## src/rtl/sb_store_fwd.sv

```systemverilog
// Store-and-forward flit buffer: a packet becomes releasable once its last flit arrives, unless one partial
// packet fills the buffer, which forces cut-through (FORCE). Define SB_STORE_FWD_STATS_EN for packet counters.
module sb_store_fwd #(
  parameter int DW    = 416,
  parameter int DEPTH = 8,
  parameter int CW    = 16
) (
  input  logic          clk,
  input  logic          rst,
  input  logic [DW-1:0] in_data,
  input  logic [31:0]   in_dest,
  input  logic          in_last,
  input  logic          in_valid,
  output logic          in_ready,
  output logic [DW-1:0] out_data,
  output logic [31:0]   out_dest,
  output logic          out_last,
  output logic          out_valid,
  input  logic          out_ready,
  output logic [CW-1:0] pkt_out_cnt,
  output logic [CW-1:0] forced_cnt
);

  localparam int AW = $clog2(DEPTH);
  localparam int NW = AW + 1;

  typedef enum logic {STORE, FORCE} state_t;

  state_t        state;
  logic [DW-1:0] mem_data [DEPTH];
  logic [31:0]   mem_dest [DEPTH];
  logic          mem_last [DEPTH];
  logic [AW-1:0] wr_ptr, rd_ptr;
  logic [NW-1:0] count, committed, open_len;
  logic [NW-1:0] committed_dec;
  logic          push, pop;

  assign in_ready      = (count < NW'(DEPTH));
  assign out_valid     = (committed != '0);
  assign push          = in_valid && in_ready;
  assign pop           = out_valid && out_ready;
  assign committed_dec = committed - NW'(pop);

  assign out_data = mem_data[rd_ptr];
  assign out_dest = mem_dest[rd_ptr];
  assign out_last = mem_last[rd_ptr];

  always_ff @(posedge clk) begin
    if (push) begin
      mem_data[wr_ptr] <= in_data;
      mem_dest[wr_ptr] <= in_dest;
      mem_last[wr_ptr] <= in_last;
    end
  end

  // A full buffer with nothing releasable can only hold one partial packet; unblock it via FORCE.
  always_ff @(posedge clk) begin
    if (rst) begin
      state     <= STORE;
      wr_ptr    <= '0;
      rd_ptr    <= '0;
      count     <= '0;
      committed <= '0;
      open_len  <= '0;
    end else begin
      if (push) wr_ptr <= wr_ptr + 1'b1;
      if (pop)  rd_ptr <= rd_ptr + 1'b1;
      count <= count + NW'(push) - NW'(pop);
      case (state)
        STORE: begin
          if (count == NW'(DEPTH) && committed == '0) begin
            state     <= FORCE;
            committed <= open_len;
            open_len  <= '0;
          end else if (push && in_last) begin
            committed <= committed_dec + open_len + 1'b1;
            open_len  <= '0;
          end else if (push) begin
            committed <= committed_dec;
            open_len  <= open_len + 1'b1;
          end else begin
            committed <= committed_dec;
          end
        end
        FORCE: begin
          committed <= committed_dec + NW'(push);
          if (push && in_last) state <= STORE;
        end
        default: state <= STORE;
      endcase
    end
  end

`ifdef SB_STORE_FWD_STATS_EN
  logic [CW-1:0] pkt_q, forced_q;

  always_ff @(posedge clk) begin
    if (rst) begin
      pkt_q    <= '0;
      forced_q <= '0;
    end else begin
      if (pop && out_last) pkt_q <= pkt_q + 1'b1;
      if (state == FORCE && push && in_last) forced_q <= forced_q + 1'b1;
    end
  end

  assign pkt_out_cnt = pkt_q;
  assign forced_cnt  = forced_q;
`else
  assign pkt_out_cnt = '0;
  assign forced_cnt  = '0;
`endif

endmodule

```

## config.mk

```make
export PLATFORM = ihp-sg13g2
export DESIGN_NAME = sb_store_fwd
export DESIGN_NICKNAME = d
export VERILOG_FILES = /design/src/rtl/sb_store_fwd.sv
export SDC_FILE = /design/constraint.sdc
export NUM_CORES = 2
export LEC_CHECK = 0
export BUFFER_PORTS_ARGS = -buffer_cell sg13g2_buf_2
export CORE_ASPECT_RATIO = 1.4
export CORE_MARGIN = 25
export CORE_UTILIZATION = 42
export DETAILED_ROUTE_END_ITERATION = 8
export PLACE_DENSITY_LB_ADDON = 0.3
export SLEW_MARGIN = 10
export SYNTH_ARGS = -nofsm -noshare
export SYNTH_HDL_FRONTEND = slang
export SYNTH_SLANG_ARGS = --single-unit
```

## constraint.sdc

```tcl
create_clock -name clk -period 1.4 [get_ports clk]
set_input_delay 0.07 -clock clk [delete_from_list [all_inputs] [get_ports clk]]
set_output_delay 0.07 -clock clk [all_outputs]
set_load 0.02 [all_outputs]
```

==> qor.txt <==
Global-route wire length before repair = 887000 um
Die area = 797000 um2
Critical path launch point = count[3]$_SDFF_PP0_
DRT Pass-1 Iters = 5
Final setup skew = 0.0296 ns
Main synth FF type = dfrbpq_1
CP endpoint kind = register
Synth warnings = 1
Initial Util = 0.421
Slowest stage delay, CP = 0.46 ns
Metal3 routed WL = 269000 um
R2R Path End = mem_data[3][389]$_DFFE_PP_
Worst EP arrival = 2.40 ns
Total Routing Usage GR = 0.0975
Drt total wl = 618000 um
Core area = 707000 um2
Per-cell routed wire length = 37.7 um
Slew Limit Headroom = 0.755
Largest net degree at the start of global routing = 17
Root Buffer = buf_16
Tapcells = 0
Fraction of layout cells with a size suffix above 1 = 0.184
Pleak = 23100 nW
Final Hold Fails = 0
Grt total ovfl = 0
Routability cong. = 0.576
Remaining DRCs = 0
Clock slew at reported path FFs = 0.02 ns
Yosys reg bits = 3614
Setup TNS = -461.00 ns
Shortest period the worst path allows = 1.97 ns
Final WS setup = -0.571 ns
Failing checks = fanout limit, setup timing
Setup violations, final = 2675
Worst hold endpoint = mem_last[6]$_DFFE_PP_
Via count = 93453
Fin. max-slew vios = 0
Max Cap Violations = 0
Worst endpoint required time = 1.83 ns
Worst slew pin tran = 0.613 ns
Max clock buf depth = 5
Critical path class = register to register
HP Start = mem_last[6]$_DFFE_PP_
I/O Buffers = 903
CP max-delay cell = buf_1
Period utilisation layout = 1.41
Power Density = 973 nW/um2
Hold path depth = 2
Vias in the first global route = 105058
R2R depth = 11
Maximum vdd drop = 32700 uV
Mapped Avg Cell Area = 30.0 um2
TritonCTS clock tree = done
Hold Path Class = register to register
Fin nets = 16785
Routed Metal2 length = 343000 um
Initial DRC Count = 3653
DP HPWL = 464000 um
Crit path max fanout = 8
Post-synthesis cell count = 9927
Fin Hold WS = 0.283 ns
Initial antenna violation count = 17
Post-synthesis sequential area ratio = 0.594
H-tree Lvls = 7
RSZ-0062 raised after global routing = true
Metal4 WL = 5430 um
Layout area overhead = 35.2%
Max-fanout violation count = 5
Die H = 1050 um
Vias per cell = 5.70
Ports = 936
Clk sinks = 3614
Status = finished, violations left
Row count = 263
Fmax achieved = 0.507 GHz
Inserted Clock Buffers = 649
Setup crit start kind = register
Width of the chip = 762 um
R2r startpoint = count[3]$_SDFF_PP0_
Synthesized area = 298000 um2
Worst path cell trace = inv_2, nand2_1, nor2_1, nand2_1, nor2_2, buf_8, buf_16, buf_1, buf_2, buf_1, mux2_1
Clock Latency Late Sink = 0.59 ns
Routed Antenna Nets = 0
R2r setup slk = -0.57 ns
Library cells used by synthesis = 37
-- layer usage --
metal   global-route usage  vias to the layer above  part of all wire
Metal5                   0                        -           0.00026
Metal4            0.000858                       24            0.0088
Metal3               0.157                      628              0.44
Metal2               0.239                    42915              0.56
Metal1                   -                    49886                 -
-- stage by stage --
step / area [um2] / total power [mW] / cells / setup WS (ns) / utilization
final: 403000 / 392 / 16398 / -0.571 / 0.570
after global routing: 403000 / 405 / 16393 / -0.999 / 0.570
after CTS: 398000 / 390 / 16311 / -0.833 / 0.563
after detailed placement: 346000 / 275 / 14645 / -0.608 / 0.489
after global placement: 345000 / 274 / 14638 / -0.468 / 0.489
after floorplan: 324000 / 242 / 13571 / 0.0744 / -
-- power by group --
part           switching, mW  total (mW)  internal (mW)
Sequential              11.0         195            184
Clock                   34.1         108           73.6
Combinational           36.0        89.4           53.5
-- what timing repair did --
item | in CTS | in global routing
setup buffers | 40 | 56
endpoints found under the setup margin | 3210 | 3911
pin swaps | 0 | 0
gates resized for setup | 589 | 411
endpoints found under the hold margin | 3614 | 209
hold buffers | 917 | 31
-- flip-flops by register name (all words and copies together) (netlist names), named ones only --
name       count
state          1
rd_ptr         3
mem_dest     256
open_len       4
wr_ptr         3
mem_last       8
committed      4
count          4
mem_data    3328
-- critical path, delay by kind of cell, from the launching register on --
family	cells	cell delay (ns)
simple gates	4	0.44
buf+inv	6	1.03
mux	1	0.16
flops	1	0.19
-- cell type report --
type	instances	area (um2)
tie cells	3646	26500
multi-input cells	5098	110000
diodes	7	38.1
clock buffers	709	32200
fillers	32890	304000
clock inverters	1	7.26
flip-flops and latches	3614	177000
inverters	11	61.7
repair buffers	3312	57500
-- worst max path at each step --
stage | slack [ns] | endpoint | depth (start not counted)
3_5_place_dp | -0.61 | mem_data[3][350]$_DFFE_PP_ | 11
5_1_grt | -1.0 | out_data[122] | 8
6_report | -0.57 | mem_data[3][389]$_DFFE_PP_ | 11
2_1_floorplan | 0.07 | committed[3]$_SDFF_PP0_ | 11
3_3_place_gp | -0.47 | mem_data[0][209]$_DFFE_PP_ | 9
4_1_cts | -0.83 | out_data[177] | 9
-- placed cells by master (no fill, tap or decap), drive strengths merged --
| master | count |
|---|---|
| tiehi | 3614 |
| xor2 | 4 |
| dfrbpq | 3614 |
| nor4 | 5 |
| and4 | 1 |
| nor2 | 29 |
| nor2b | 5 |
| and2 | 4 |
| or4 | 2 |
| nand3b | 1 |
| mux4 | 898 |
| nand2 | 16 |
| a21oi | 17 |
| or2 | 2 |
| inv | 12 |
| tielo | 32 |
| antennanp | 7 |
| nand3 | 7 |
| a221oi | 6 |
| nor3 | 10 |
| a22oi | 5 |
| dlygate4sd3 | 948 |
| o21ai | 18 |
| and3 | 2 |
| mux2 | 4041 |
| xnor2 | 7 |
| buf | 3073 |
| a21o | 5 |
| nand2b | 8 |
| nand4 | 5 |
-- cells in the mapped netlist (7+ instances only) --
library cell  instances  area share
buf_2               271      0.0083
mux2_1             4041        0.25
dfrbpq_1           3614        0.59
nor2_1               27     0.00066
mux4_1              898        0.11
a21oi_1              17     0.00052
o21ai_1              18     0.00055
buf_4               191      0.0093
nand3_1               7     0.00021
nand2b_1              7     0.00021
buf_8                53      0.0042
nor3_1                8     0.00024
buf_1               681       0.017
nand2_1              16     0.00039
inv_1                10     0.00018
xnor2_1               7     0.00034
-- cells by family (layout without fill, tap and decap cells) --
| group | Yosys count | count (layout) | share of synthesized area |
|---|---|---|---|
| AO/OA/AOI/OAI | 51 | 51 | 0.00175 |
| buffers and inverters | 1213 | 4033 | 0.0395 |
| multiplexers | 4939 | 4939 | 0.361 |
| XOR/XNOR | 11 | 11 | 0.000536 |
| AND/OR/NAND/NOR | 97 | 97 | 0.00307 |
| other | 2 | 3653 | 0.0000487 |
| flip-flops | 3614 | 3614 | 0.594 |
Note: power is estimated with default switching activity, not from simulation.
